File: config.mk
export PLATFORM = asap7
export DESIGN_NAME = modsub_arbiter
export DESIGN_NICKNAME = d
export VERILOG_FILES = /design/src/rtl/modsub_pkg.sv /design/src/rtl/modadd_sub_unit.sv /design/src/rtl/modsub_arbiter.sv
export SDC_FILE = /design/constraint.sdc
export NUM_CORES = 1
export LEC_CHECK = 0
export ABC_AREA = 1
export BUFFER_PORTS_ARGS = -buffer_cell BUFx4_ASAP7_75t_R
export CORE_UTILIZATION = 59
export CORNER = BC
export DETAILED_ROUTE_END_ITERATION = 16
export PLACE_DENSITY = 0.87
export SLEW_MARGIN = 20
export SYNTH_ARGS = -nofsm -noshare
export SYNTH_HDL_FRONTEND = slang
export SYNTH_SLANG_ARGS = --single-unit
export TNS_END_PERCENT = 1
File: constraint.sdc
# times in ps, capacitances in fF
create_clock -name clk -period 1620 [get_ports clk]
set_clock_uncertainty 15 [all_clocks]
set_input_delay 81 -clock clk [delete_from_list [all_inputs] [get_ports clk]]
set_output_delay 81 -clock clk [all_outputs]
set_load 1 [all_outputs]
File: src/rtl/modsub_pkg.sv
// rtl/modsub_pkg.sv - shared types, op encoding and round-robin pick for modsub_arbiter
//
// Contents:
//   DW            datapath width (operand/result/modulus)
//   MAX_REQ       widest requester vector rr_pick handles
//   MAX_ID_W      requester id width carried in a pipeline entry
//   OP_SUB/OP_ADD request op encoding
//   pipe_entry_t  one pipeline stage: {valid, id, op, data}
//   rr_pick       one-hot grant of the first set request at or above ptr, wrapping
package modsub_pkg;

  localparam int DW       = 32;
  localparam int MAX_REQ  = 8;
  localparam int MAX_ID_W = 3;

  localparam logic OP_SUB = 1'b0;
  localparam logic OP_ADD = 1'b1;

  typedef struct packed {
    logic                valid;
    logic [MAX_ID_W-1:0] id;
    logic                op;
    logic [DW-1:0]       data;
  } pipe_entry_t;

  // ptr < num_req and k < num_req, so a single conditional subtract wraps the index.
  function automatic logic [MAX_REQ-1:0] rr_pick(input logic [MAX_REQ-1:0]  req,
                                                  input logic [MAX_ID_W-1:0] ptr,
                                                  input int                  num_req);
    logic [MAX_REQ-1:0]  grant;
    logic                found;
    logic [MAX_ID_W:0]   idx;
    grant = '0;
    found = 1'b0;
    for (int k = 0; k < MAX_REQ; k++) begin
      idx = {1'b0, ptr} + (MAX_ID_W + 1)'(k);
      if (idx >= (MAX_ID_W + 1)'(num_req)) idx = idx - (MAX_ID_W + 1)'(num_req);
      if (k < num_req && !found && req[idx[MAX_ID_W-1:0]]) begin
        grant[idx[MAX_ID_W-1:0]] = 1'b1;
        found = 1'b1;
      end
    end
    return grant;
  endfunction

endpackage

File: src/rtl/modadd_sub_unit.sv
// rtl/modadd_sub_unit.sv - combinational modular add/subtract, operands assumed < q
//
// Ports:
//   a, b    operands, both expected in [0, q)
//   q       modulus
//   op      OP_SUB: (a - b) mod q, OP_ADD: (a + b) mod q
//   result  value in [0, q) for in-range operands
module modadd_sub_unit
  import modsub_pkg::*;
#(
  parameter int DATA_WIDTH = DW
) (
  input  logic [DATA_WIDTH-1:0] a,
  input  logic [DATA_WIDTH-1:0] b,
  input  logic [DATA_WIDTH-1:0] q,
  input  logic                  op,
  output logic [DATA_WIDTH-1:0] result
);

  // One extra bit holds the borrow of the subtract and the carry of the add,
  // so a full-width q (e.g. 2^32-5) still reduces correctly.
  logic [DATA_WIDTH:0] diff;
  logic [DATA_WIDTH:0] sum;
  logic [DATA_WIDTH:0] sum_red;

  always_comb begin
    diff    = {1'b0, a} - {1'b0, b};
    sum     = {1'b0, a} + {1'b0, b};
    sum_red = sum - {1'b0, q};
    if (op == OP_ADD) begin
      result = (sum >= {1'b0, q}) ? DATA_WIDTH'(sum_red) : DATA_WIDTH'(sum);
    end else begin
      result = diff[DATA_WIDTH] ? DATA_WIDTH'(diff) + q : DATA_WIDTH'(diff);
    end
  end

endmodule

File: src/rtl/modsub_arbiter.sv
// rtl/modsub_arbiter.sv - round-robin arbiter sharing one pipelined modular add/sub unit
//
// Ports:
//   clk, rst     clock, synchronous active-high reset
//   modular      modulus q, held stable while busy
//   req_valid    per-requester request valid
//   req_ready    per-requester grant, one-hot or zero, combinational
//   req_op       per-requester op (0 sub, 1 add)
//   req_a/req_b  packed operands, requester i at [i*DATA_WIDTH +: DATA_WIDTH]
//   resp_valid   result valid (registered, last pipeline stage)
//   resp_ready   consumer accepts result
//   resp_id      requester index of the result
//   resp_op      op of the result
//   resp_data    result in [0, q)
//   busy         any pipeline stage holds a valid operation
module modsub_arbiter
  import modsub_pkg::*;
#(
  parameter int DATA_WIDTH = DW,
  parameter int NUM_REQ    = 4,
  parameter int PIPE       = 2,
  parameter int ID_W       = $clog2(NUM_REQ)
) (
  input  logic                            clk,
  input  logic                            rst,
  input  logic [DATA_WIDTH-1:0]           modular,
  input  logic [NUM_REQ-1:0]              req_valid,
  output logic [NUM_REQ-1:0]              req_ready,
  input  logic [NUM_REQ-1:0]              req_op,
  input  logic [NUM_REQ*DATA_WIDTH-1:0]   req_a,
  input  logic [NUM_REQ*DATA_WIDTH-1:0]   req_b,
  output logic                            resp_valid,
  input  logic                            resp_ready,
  output logic [ID_W-1:0]                 resp_id,
  output logic                            resp_op,
  output logic [DATA_WIDTH-1:0]           resp_data,
  output logic                            busy
);

  pipe_entry_t           stage [PIPE];
  logic [ID_W-1:0]       rr_ptr;
  logic                  stall;
  logic [NUM_REQ-1:0]    grant;
  logic                  xfer;
  logic [ID_W-1:0]       grant_id;
  logic [DATA_WIDTH-1:0] sel_a;
  logic [DATA_WIDTH-1:0] sel_b;
  logic                  sel_op;
  logic [DATA_WIDTH-1:0] result;

  // The whole pipeline freezes whenever the output is held, even if bubbles
  // upstream could have advanced; keeps the control to a single enable.
  assign stall = stage[PIPE-1].valid & ~resp_ready;

  always_comb begin
    grant = '0;
    if (!rst && !stall) begin
      grant = NUM_REQ'(rr_pick(MAX_REQ'(req_valid), MAX_ID_W'(rr_ptr), NUM_REQ));
    end
  end

  assign req_ready = grant;
  assign xfer      = |grant;

  // Grant is one-hot, so this loop is a plain mux onto the shared datapath.
  always_comb begin
    grant_id = '0;
    sel_a    = '0;
    sel_b    = '0;
    sel_op   = OP_SUB;
    for (int i = 0; i < NUM_REQ; i++) begin
      if (grant[i]) begin
        grant_id = ID_W'(i);
        sel_a    = req_a[i*DATA_WIDTH +: DATA_WIDTH];
        sel_b    = req_b[i*DATA_WIDTH +: DATA_WIDTH];
        sel_op   = req_op[i];
      end
    end
  end

  modadd_sub_unit #(
    .DATA_WIDTH(DATA_WIDTH)
  ) u_modadd_sub_unit (
    .a      (sel_a),
    .b      (sel_b),
    .q      (modular),
    .op     (sel_op),
    .result (result)
  );

  always_ff @(posedge clk) begin
    if (rst) begin
      rr_ptr <= '0;
    end else if (xfer) begin
      rr_ptr <= (grant_id == ID_W'(NUM_REQ - 1)) ? '0 : grant_id + 1'b1;
    end
  end

  always_ff @(posedge clk) begin
    if (rst) begin
      for (int k = 0; k < PIPE; k++) begin
        stage[k] <= '0;
      end
    end else if (!stall) begin
      stage[0] <= '{valid: xfer,
                    id:    MAX_ID_W'(grant_id),
                    op:    sel_op,
                    data:  DW'(result)};
      for (int k = 1; k < PIPE; k++) begin
        stage[k] <= stage[k-1];
      end
    end
  end

  assign resp_valid = stage[PIPE-1].valid;
  assign resp_id    = ID_W'(stage[PIPE-1].id);
  assign resp_op    = stage[PIPE-1].op;
  assign resp_data  = DATA_WIDTH'(stage[PIPE-1].data);

  always_comb begin
    busy = 1'b0;
    for (int k = 0; k < PIPE; k++) begin
      busy = busy | stage[k].valid;
    end
  end

endmodule

==> results of run 1 <==
flip-flops by register name, summed over array words and instances (netlist names):
signal	flops
stage	72
rr_ptr	2
placed cells by master, fill, tap and decap left out, types with 3 or more instances in the layout:
master      n
NOR2x1    407
OAI22x1    41
NAND2x2    20
AOI211x1    5
XNOR2x2    27
AOI21x1   313
AO21x1     95
AO22x1     43
OAI21x1   298
MAJx2      15
INVx1     482
FAx1        8
BUFx3      10
AND4x1      7
OA21x2     31
INVx2       9
OR2x2       9
NAND3x1    63
DFFHQNx1   74
NAND2x1   566
NOR2x2     17
XOR2x2    110
BUFx4     339
AND2x2     54
AND3x1     19
NOR3x1     19
OA211x2     3
AOI22x1    39
BUFx8       9
per-stage QoR:
| step | util | setup slack [ps] | hold slack [ps] | std cells | cell area [um^2] |
|---|---|---|---|---|---|
| after floorplan | - | 922 | 26.5 | 2895 | 293 |
| after global placement | 0.658 | 756 | 28.2 | 3301 | 324 |
| after detailed placement | 0.658 | 740 | 28.1 | 3301 | 324 |
| after CTS | 0.663 | 748 | 28.0 | 3317 | 327 |
| after global routing | 0.665 | 695 | 28.4 | 3319 | 327 |
| final | 0.665 | 716 | 27.7 | 3319 | 327 |
logic make-up (layout without fill, tap and decap cells):
| group | Yosys count | count (layout) |
|---|---|---|
| AO/OA/AOI/OAI | 874 | 874 |
| XOR/XNOR | 137 | 137 |
| adder cells (fa/ha/maj) | 23 | 23 |
| buffers and inverters | 600 | 860 |
| flip-flops | 74 | 74 |
| AND/OR/NAND/NOR | 1187 | 1187 |
routing by layer:
layer	part of all wire	wire [um]
M7	0	0
M6	0.00092	7
M5	0.025	193
M4	0.17	1270
M3	0.48	3620
M2	0.33	2520
layout make-up:
class	count	area, um^2	share of cell area
Clock buffer	11	2.13	0.00650
Clock inverter	5	0.714	0.00218
Inverter	493	21.8	0.0666
Multi-Input combinational cell	2221	240	0.734
Sequential cell	74	21.6	0.0659
Tap cell	164	4.78	0.0146
Timing Repair Buffer	351	36.1	0.110
how the worst max path moves through the flow:
stage,startpoint,endpoint,slack (ps),cells past startpoint
finish,rr_ptr[0],stage[0][7],716,32
global route,rr_ptr[0],stage[0][7],695,32
CTS,rr_ptr[0],stage[0][18],748,34
detailed placement,resp_ready,stage[0][2],740,27
global placement,resp_ready,stage[0][2],756,29
floorplan,req_valid[0],stage[0][7],922,37
worst min-delay path, cell delays in order, from the launching register on:
cell and delay, ps:
DFFHQNx1 35, INVx1 7, AO22x1 14
==> results.py, run 1 <==
metrics = {
    "sta": {
        "fmaxAchievable_mhz": 1110,
        "finalCritPeriodShare": 0.558,
        "rsz0062_at_grt": "no",
        "fin_crit_ps": 904,
        "setup_viol": 0,
        "drv_slew": 0,
        "finalSetupTns_ps": 0,
        "timing.slew.headroom": 0.314,
        "finalHoldViolations": 0,
        "tightestPinTransition_ps": 220,
    },
    "cts": {
        "clkTransAtPathRegs_ps": 14,
        "htree_num_levels": 3,
        "clock_sinks": 74,
        "insertion_delay_ps": 43,
        "cts_tree": "done",
        "cts-resized-gates": 0,
        "numCtsBuffers": 9,
        "root_buffer": "BUFx8",
        "cts_setup_buffers": 0,
        "hold_buffers": 0,
        "cts_max_path_buffers": 2,
    },
    "floorplan": {
        "die_area_um2": 590,
        "fp.dieH_um": 24.3,
        "die_w_um": 24.3,
        "coreArea_um2": 493,
        "std_cell_rows": 82,
        "boundaryPins": 340,
        "initial_core_util": 0.595,
    },
    "setup_path": {
        "start_kind": "flop",
        "r2r-end": "stage[0][7]",
        "ff2ff_path_depth": 32,
        "cp_num_buf_inv": 6,
        "worstPathArrival_ps": 923,
        "crit_family": "simple AND/OR/NAND/NOR gates",
        "critPathRequiredTime_ps": 1638,
        "worstPathMaxFanout": 54,
        "r2r_slack_ps": 716,
        "worstSetupEndpointType": "flop",
        "cpMostUsedCell": "NOR2x1",
        "regToRegStartpoint": "rr_ptr[0]",
        "crit_slowest_cell": "DFFHQNx1",
        "worstSetupPathType": "reg2reg",
        "max_stage_delay_ps": 90,
    },
    "logic_synthesis": {
        "synthXorXnorAreaFrac": 0.0749,
        "synth-main-ff-cell": "DFFHQNx1",
        "synth_area_um2": 293,
        "synthSimpleGateAreaFrac": 0.383,
        "synth_compound_area_frac": 0.349,
        "ys_ff_latch": 74,
        "ys_types": 42,
        "yosys_warnings": 1,
        "yosysMostFrequentCell": "NAND2x1",
        "synth_common_cells": "NAND2x1 (566), INVx1 (482), NOR2x1 (407)",
        "yosysTopAreaCell": "NAND2x1",
        "syn-num-nets": 3202,
        "synthArstFlopShare": 0,
        "synth_area_leaders": "NAND2x1 (17%), AOI21x1 (12%), NOR2x1 (12%), OAI21x1 (12%), DFFHQNx1 (7.4%)",
        "yosysSeqAreaShare": 0.0736,
        "synth_cells": 2895,
        "synth_top_area_frac": 0.169,
        "synth_fa_ha_area_frac": 0.0123,
        "synth_comb_area_leader": "simple AND/OR/NAND/NOR gates",
        "syn_area_per_cell_um2": 0.101,
    },
    "outcome": {
        "status": "complete, no violations",
    },
    "global_routing": {
        "top_usage_layer": "M2",
        "grt_pass1_wl_um": 11700,
        "track_usage": 0.154,
        "grt_overflow": 0,
        "grt_pass1_vias": 23100,
        "grt_max_degree": 73,
        "grt_util_m3": 0.311,
        "gr-usage-m4": 0.0585,
        "grtUsagem2": 0.355,
    },
    "detailed_routing": {
        "ant_nets": 0,
        "wl_per_cell_um": 2.29,
        "drc": 0,
        "wirelength_um": 7610,
        "drtIter0Drc": 353,
        "vias": 25000,
        "first_pass_iters": 4,
        "viasPerCell": 7.54,
    },
    "place": {
        "portBuffers": 339,
        "routabilityCongestion": 0.656,
        "dp_hpwl_um": 6870,
    },
    "cells_and_area": {
        "fillers": 2562,
        "nets": 3457,
        "diodes": 0,
        "syn_to_final_growth_pct": 11.6,
        "drive_gt1_frac": 0.212,
    },
    "flow_run": {
        "drv_cap": 0,
    },
    "min_path": {
        "hold_depth": 2,
        "hold_class": "reg2reg",
        "min_from": "stage[0][9]",
        "min_to": "stage[0][46]",
    },
}
Power of run 1 is left out: the tool's default activity adds up to more than one toggle a clock period on the data nets, which glitch-free logic cannot reach.
==> run 2: changes to the inputs <==
--- a/config.mk
+++ b/config.mk
@@ -5,12 +5,12 @@
 export SDC_FILE = /design/constraint.sdc
 export NUM_CORES = 1
 export LEC_CHECK = 0
-export ABC_AREA = 1
+export ABC_AREA = 0
 export BUFFER_PORTS_ARGS = -buffer_cell BUFx4_ASAP7_75t_R
-export CORE_UTILIZATION = 59
+export CORE_UTILIZATION = 53
 export CORNER = BC
 export DETAILED_ROUTE_END_ITERATION = 16
-export PLACE_DENSITY = 0.87
+export PLACE_DENSITY = 0.84
 export SLEW_MARGIN = 20
 export SYNTH_ARGS = -nofsm -noshare
 export SYNTH_HDL_FRONTEND = slang
==> constraint.sdc (replaced) <==
# times in ps, capacitances in fF
create_clock -name clk -period 770 [get_ports clk]
set_clock_uncertainty 15 [all_clocks]
set_input_delay 38.5 -clock clk [delete_from_list [all_inputs] [get_ports clk]]
set_output_delay 38.5 -clock clk [all_outputs]
set_load 1 [all_outputs]
==> run 2 against run 1 <==
Core utilization shrank 5.6 points. First-iteration DRC count rose by 44%. Critical path depth shrank 9. Maximum frequency rose by 21%. Final cell count decreased by 26%. Non-clock buffer count increased by 10. Worst hold slack got worse by 15 ps. Flip-flop and latch count is the same. Worst setup slack worse by 690 ps. Global-route usage shrank 1.3 points. Wire length shrank 14%. Via count shrank 14%. Critical path type unchanged. Critical endpoint is now stage[0][0]. Highest routed layer is now M7.
==> results.py, run 2 <==
metrics = {
    "outcome": {
        "status": "complete, no violations",
    },
    "floorplan": {
        "die_area_um2": 545,
        "initial_core_util": 0.539,
        "fp.dieH_um": 23.4,
        "std_cell_rows": 78,
        "die_w_um": 23.4,
        "coreArea_um2": 448,
        "boundaryPins": 340,
    },
    "setup_path": {
        "r2r_slack_ps": 24,
        "worstSetupEndpointType": "flop",
        "worstPathMaxFanout": 35,
        "start_kind": "flop",
        "worstPathArrival_ps": 762,
        "ff2ff_path_depth": 23,
        "critPathRequiredTime_ps": 786,
        "worstSetupPathType": "reg2reg",
    },
    "min_path": {
        "hold_depth": 4,
        "hold_class": "in2reg",
    },
    "logic_synthesis": {
        "syn_area_per_cell_um2": 0.115,
        "yosys_warnings": 1,
        "synth_area_leaders": "XNOR2x2 (13%), DFFHQNx1 (8.9%), AND2x2 (5.7%), AO22x1 (4.9%), AO21x1 (4.8%)",
        "syn-num-nets": 2400,
        "synthArstFlopShare": 0,
        "ys_ff_latch": 74,
        "synth-main-ff-cell": "DFFHQNx1",
        "yosysTopAreaCell": "XNOR2x2",
        "synth_area_um2": 242,
        "synth_cells": 2093,
        "synth_top_area_frac": 0.129,
        "synth_common_cells": "XNOR2x2 (194), AND2x2 (157), INVx1 (142)",
        "yosysMostFrequentCell": "XNOR2x2",
        "ys_types": 46,
        "yosysSeqAreaShare": 0.0893,
    },
    "cells_and_area": {
        "top_register": "stage",
        "largestRegisters": "stage: 72 flops, rr_ptr: 2 flops",
        "nets": 2611,
        "drive_gt1_frac": 0.495,
        "syn_to_final_growth_pct": 12.9,
        "final_common_cell": "BUFx4",
        "largest_register_ffs": 72,
        "diodes": 0,
        "final_cell_mix": "BUFx4 (339), XNOR2x2 (194), AND2x2 (157), INVx1 (142), AO21x1 (132)",
    },
    "sta": {
        "timing.slew.headroom": 0.443,
        "rsz0062_at_grt": "no",
        "fin_crit_ps": 746,
        "fin_ws_ps": 24.0,
        "tightestPinTransition_ps": 178,
        "finalSetupTns_ps": 0,
        "fmaxAchievable_mhz": 1340,
        "drv_slew": 0,
        "finalCritPeriodShare": 0.969,
        "setup_viol": 0,
        "finalHoldViolations": 0,
    },
    "detailed_routing": {
        "ant_nets": 0,
        "vias": 21500,
        "drc": 0,
        "wl_per_cell_um": 2.66,
        "drtIter0Drc": 509,
        "first_pass_iters": 4,
        "viasPerCell": 8.71,
        "wirelength_um": 6560,
    },
    "pwr": {
        "vdd_drop_max_uv": 2830,
        "leakagePower_nw": 195,
        "p_per_area_nw_per_um2": 7960,
    },
    "cts": {
        "numCtsBuffers": 9,
        "insertion_delay_ps": 46,
        "cts_max_path_buffers": 2,
        "root_buffer": "BUFx8",
        "clock_sinks": 74,
        "htree_num_levels": 3,
        "clkTransAtPathRegs_ps": 15,
        "cts_tree": "done",
    },
    "global_routing": {
        "track_usage": 0.141,
        "grt_pass1_vias": 19300,
        "grt_max_degree": 106,
        "grt_overflow": 0,
        "grt_pass1_wl_um": 9950,
    },
    "place": {
        "portBuffers": 339,
        "dp_slack_ps": 19.5,
        "routabilityCongestion": 0.664,
        "dp_hpwl_um": 5560,
    },
    "flow_run": {
        "drv_cap": 0,
    },
}
==> run 2: layout make-up <==
class                   count  area [um^2]
clock buffers              10         1.65
multi-input cells        1714          201
clock inverters             6        0.510
repair buffers            361         36.7
fillers                  2324          175
inverters                 144         6.33
well taps                 156         4.55
flip-flops and latches     74         21.6
==> run 2: worst paths after layout <==
| kind | startpoint | end |
|---|---|---|
| worst max-delay path | rr_ptr[0] | stage[0][0] |
| worst min-delay path | rst | stage[0][73] |
| worst max register to register | rr_ptr[0] | stage[0][0] |
| worst min register to register | stage[0][16] | stage[0][16] |
==> run 2: kinds of logic after synthesis <==
kind of cell               share of synthesized area
AOI/OAI and AO/OA                              0.368
and+or+nand+nor                                0.265
buffers and inverters                         0.0770
xor gates and xnor gates                       0.148
adders and majority gates                     0.0529
DFF                                           0.0893
==> run 2: critical path, cell delays in order, from the launching register on <==
cell      delay, ps
DFFHQNx1         54
INVx1            23
AOI21x1          24
OAI21x1          41
BUFx3            43
AO32x1           23
AO21x1           27
XNOR2x2          46
OR4x1            37
OR5x1            40
AOI211x1         23
OA31x2           28
XNOR2x2          29
XNOR2x2          24
NAND2x1          13
OR5x1            35
OR5x1            27
AND3x1           13
OA211x2          39
BUFx6f           25
NAND2x1          14
OA211x2          21
XNOR2x2          25
OAI22x1          10
==> run 2: routing by layer <==
metal / global-route usage / up-vias / routed length, um
M3: 0.273 / 1777 / 3010
M7: 0.00125 / - / 7
M1: - / 8073 / -
M6: 0 / 2 / 0
M5: 0.0273 / 2 / 193
M2: 0.334 / 11400 / 2380
M4: 0.0541 / 187 / 970
==> run 2: repair_timing <==
item	CTS	global route
setup endpoints to repair	0	8
setup buffers	0	1
gates resized for setup	0	1
hold buffers	1	1
hold endpoints to repair	3	1
==> run 2: report_power, final <==
group	leakage, nW	switching [mW]	internal (mW)	total (mW)
registers	12.0	0.0209	0.228	0.249
logic	182	0.852	0.949	1.80
clock network	1.79	0.0615	0.0592	0.121
==> run 2: metrics by stage <==
stage,instance area (um^2),utilization,std cells,hold slack (ps),power (mW)
after floorplan,242,-,2093,18.2,1.85
after global placement,270,0.603,2446,19.8,2.02
after detailed placement,270,0.603,2446,20.1,2.04
after CTS,273,0.608,2463,2.23,2.16
after global routing,273,0.609,2465,12.2,2.24
final,273,0.609,2465,13.0,2.17
(Power assumes the default switching activity.)
==> run 3: changes to the inputs <==
--- a/config.mk
+++ b/config.mk
@@ -9,6 +9,7 @@
 export BUFFER_PORTS_ARGS = -buffer_cell BUFx4_ASAP7_75t_R
 export CORE_UTILIZATION = 53
 export CORNER = BC
+export CTS_BUF_LIST = BUFx16f_ASAP7_75t_R
 export DETAILED_ROUTE_END_ITERATION = 16
 export PLACE_DENSITY = 0.84
 export SLEW_MARGIN = 20
==> constraint.sdc (replaced) <==
# times in ps, capacitances in fF
create_clock -name clk -period 770 [get_ports clk]
set_clock_uncertainty 15 [all_clocks]
set_input_delay 154 -clock clk [delete_from_list [all_inputs] [get_ports clk]]
set_output_delay 154 -clock clk [all_outputs]
set_load 1 [all_outputs]
==> run 3 against run 2 <==
Count of clock-buffer cells in the layout did not move. Wire length rose by 3.5%. Combinational power rose by 8%. Critical path depth rose by 7. Largest cell class unchanged. Largest power group unchanged.
==> results.py, run 3 (synthesized netlist as in run 2, its figures left out) <==
metrics = {
    "global_routing": {
        "grt_max_degree": 59,
        "grt_overflow": 0,
        "grt_pass1_wl_um": 10400,
        "track_usage": 0.147,
        "grt_pass1_vias": 20200,
    },
    "cts": {
        "cts_setup_buffers": 0,
        "cts_max_path_buffers": 2,
        "clock_sinks": 74,
        "cts-resized-gates": 0,
        "htree_num_levels": 3,
        "hold_buffers": 0,
        "clkTransAtPathRegs_ps": 9,
        "root_buffer": "BUFx16f",
        "insertion_delay_ps": 40,
        "cts_tree": "done",
        "numCtsBuffers": 9,
    },
    "setup_path": {
        "r2r-end": "stage[0][4]",
        "r2r_slack_ps": 83,
        "regToRegStartpoint": "rr_ptr[0]",
        "crit_slowest_cell": "FAx1",
        "critPathRequiredTime_ps": 780,
        "cp-startpoint": "req_valid[2]",
        "worstSetupEndpointType": "flop",
        "worstPathArrival_ps": 761,
        "cpMostUsedCell": "OAI21x1",
        "max_stage_delay_ps": 45,
        "worstSetupPathType": "in2reg",
        "worstPathMaxFanout": 15,
        "ff2ff_path_depth": 27,
        "start_kind": "input pin",
    },
    "min_path": {
        "hold_depth": 1,
        "hold_class": "reg2reg",
        "min_to": "stage[0][56]",
        "min_from": "stage[0][19]",
    },
    "place": {
        "portBuffers": 339,
        "routabilityCongestion": 0.647,
        "dp_slack_ps": -9.79,
        "dp_hpwl_um": 5870,
    },
    "cells_and_area": {
        "largestRegisters": "stage: 72 flops, rr_ptr: 2 flops",
        "fin_util": 0.650,
        "largest_register_ffs": 72,
        "final_common_cell": "BUFx4",
        "nets": 2792,
        "final_cell_mix": "BUFx4 (339), XNOR2x2 (194), BUFx3 (190), AND2x2 (156), INVx1 (141)",
        "syn_to_final_growth_pct": 20.5,
        "drive_gt1_frac": 0.533,
        "top_register": "stage",
        "diodes": 0,
    },
    "floorplan": {
        "initial_core_util": 0.539,
        "die_area_um2": 545,
        "coreArea_um2": 448,
        "die_w_um": 23.4,
        "std_cell_rows": 78,
        "boundaryPins": 340,
        "fp.dieH_um": 23.4,
    },
    "sta": {
        "finalCritPeriodShare": 0.976,
        "drv_slew": 0,
        "fin_ws_ps": 18.7,
        "fin_crit_ps": 751,
        "fmaxAchievable_mhz": 1330,
        "finalHoldViolations": 0,
        "tightestPinTransition_ps": 177,
        "timing.slew.headroom": 0.448,
        "setup_viol": 0,
        "rsz0062_at_grt": "no",
    },
    "pwr": {
        "switching_share": 0.411,
        "switchingPower_uw": 983,
        "internal_power_mw": 1.41,
        "vdd_drop_max_uv": 3060,
        "p_comb_frac": 0.812,
        "seqPwrFrac": 0.104,
        "finalPower_mw": 2.39,
        "pwr-share-clk": 0.084,
        "p_per_area_nw_per_um2": 8220,
        "leakagePower_nw": 213,
    },
    "detailed_routing": {
        "drc": 0,
        "ant_nets": 0,
        "viasPerCell": 8.40,
        "drtIter0Drc": 472,
        "wl_per_cell_um": 2.57,
        "first_pass_iters": 5,
        "vias": 22200,
        "wirelength_um": 6790,
    },
    "outcome": {
        "status": "complete, no violations",
    },
    "flow_run": {
        "drv_cap": 0,
    },
}
==> run 3: per-stage QoR <==
stage | TNS, ps | std cells | hold WS, ps | instance area [um^2]
3_3_place_gp | -6.71 | 2630 | 19.9 | 287
3_5_place_dp | -80.2 | 2630 | 20.1 | 287
4_1_cts | 0 | 2646 | 19.0 | 291
6_report | 0 | 2646 | 18.9 | 291
5_1_grt | 0 | 2646 | 19.0 | 291
2_1_floorplan | -11.6 | 2093 | 19.0 | 242
==> run 3: routing by layer <==
layer  vias up  GRT usage  routed length [um]
M3        1847      0.291                3180
M6           0          0                   3
M4         202     0.0526                 999
M2       11700      0.344                2400
M5           2     0.0288                 206
M7           -          0                   0
M1        8435          -                   -
==> run 3: critical path: cells and delay by family <==
kind                     cells  cell delay [ps]
AO/OA/AOI/OAI               11              185
AND/OR/NAND/NOR              8              172
buffers and inverters        7              116
adder cells (fa/ha/maj)      3               97
XOR/XNOR                     1               24
==> run 3: area by class of cell <==
cell class / instances / area [um^2]
multi-input cells: 1714 / 202
fillers: 2301 / 157
repair buffers: 542 / 53.1
flip-flops and latches: 74 / 21.6
inverters: 144 / 6.34
well taps: 156 / 4.55
clock buffers: 10 / 3.21
clock inverters: 6 / 0.773
==> run 3: worst max path at each step <==
| stage | endpoint | slack [ps] | depth (start not counted) |
|---|---|---|---|
| after floorplan | stage[0][31] | -9 | 27 |
| after global placement | stage[0][24] | -3 | 30 |
| after detailed placement | stage[0][24] | -10 | 30 |
| after CTS | stage[0][4] | 33 | 30 |
| after global routing | stage[0][4] | 9 | 30 |
| final | stage[0][4] | 19 | 30 |
==> run 3: power by group through the flow <==
stage               registers, mW  logic, mW  clock network, mW
detailed placement          0.254       1.93                  0
global route                0.252       2.01              0.206
CTS                         0.250       1.93              0.201
floorplan                   0.251       1.60                  0
finish                      0.250       1.94              0.200
global placement            0.254       1.90                  0
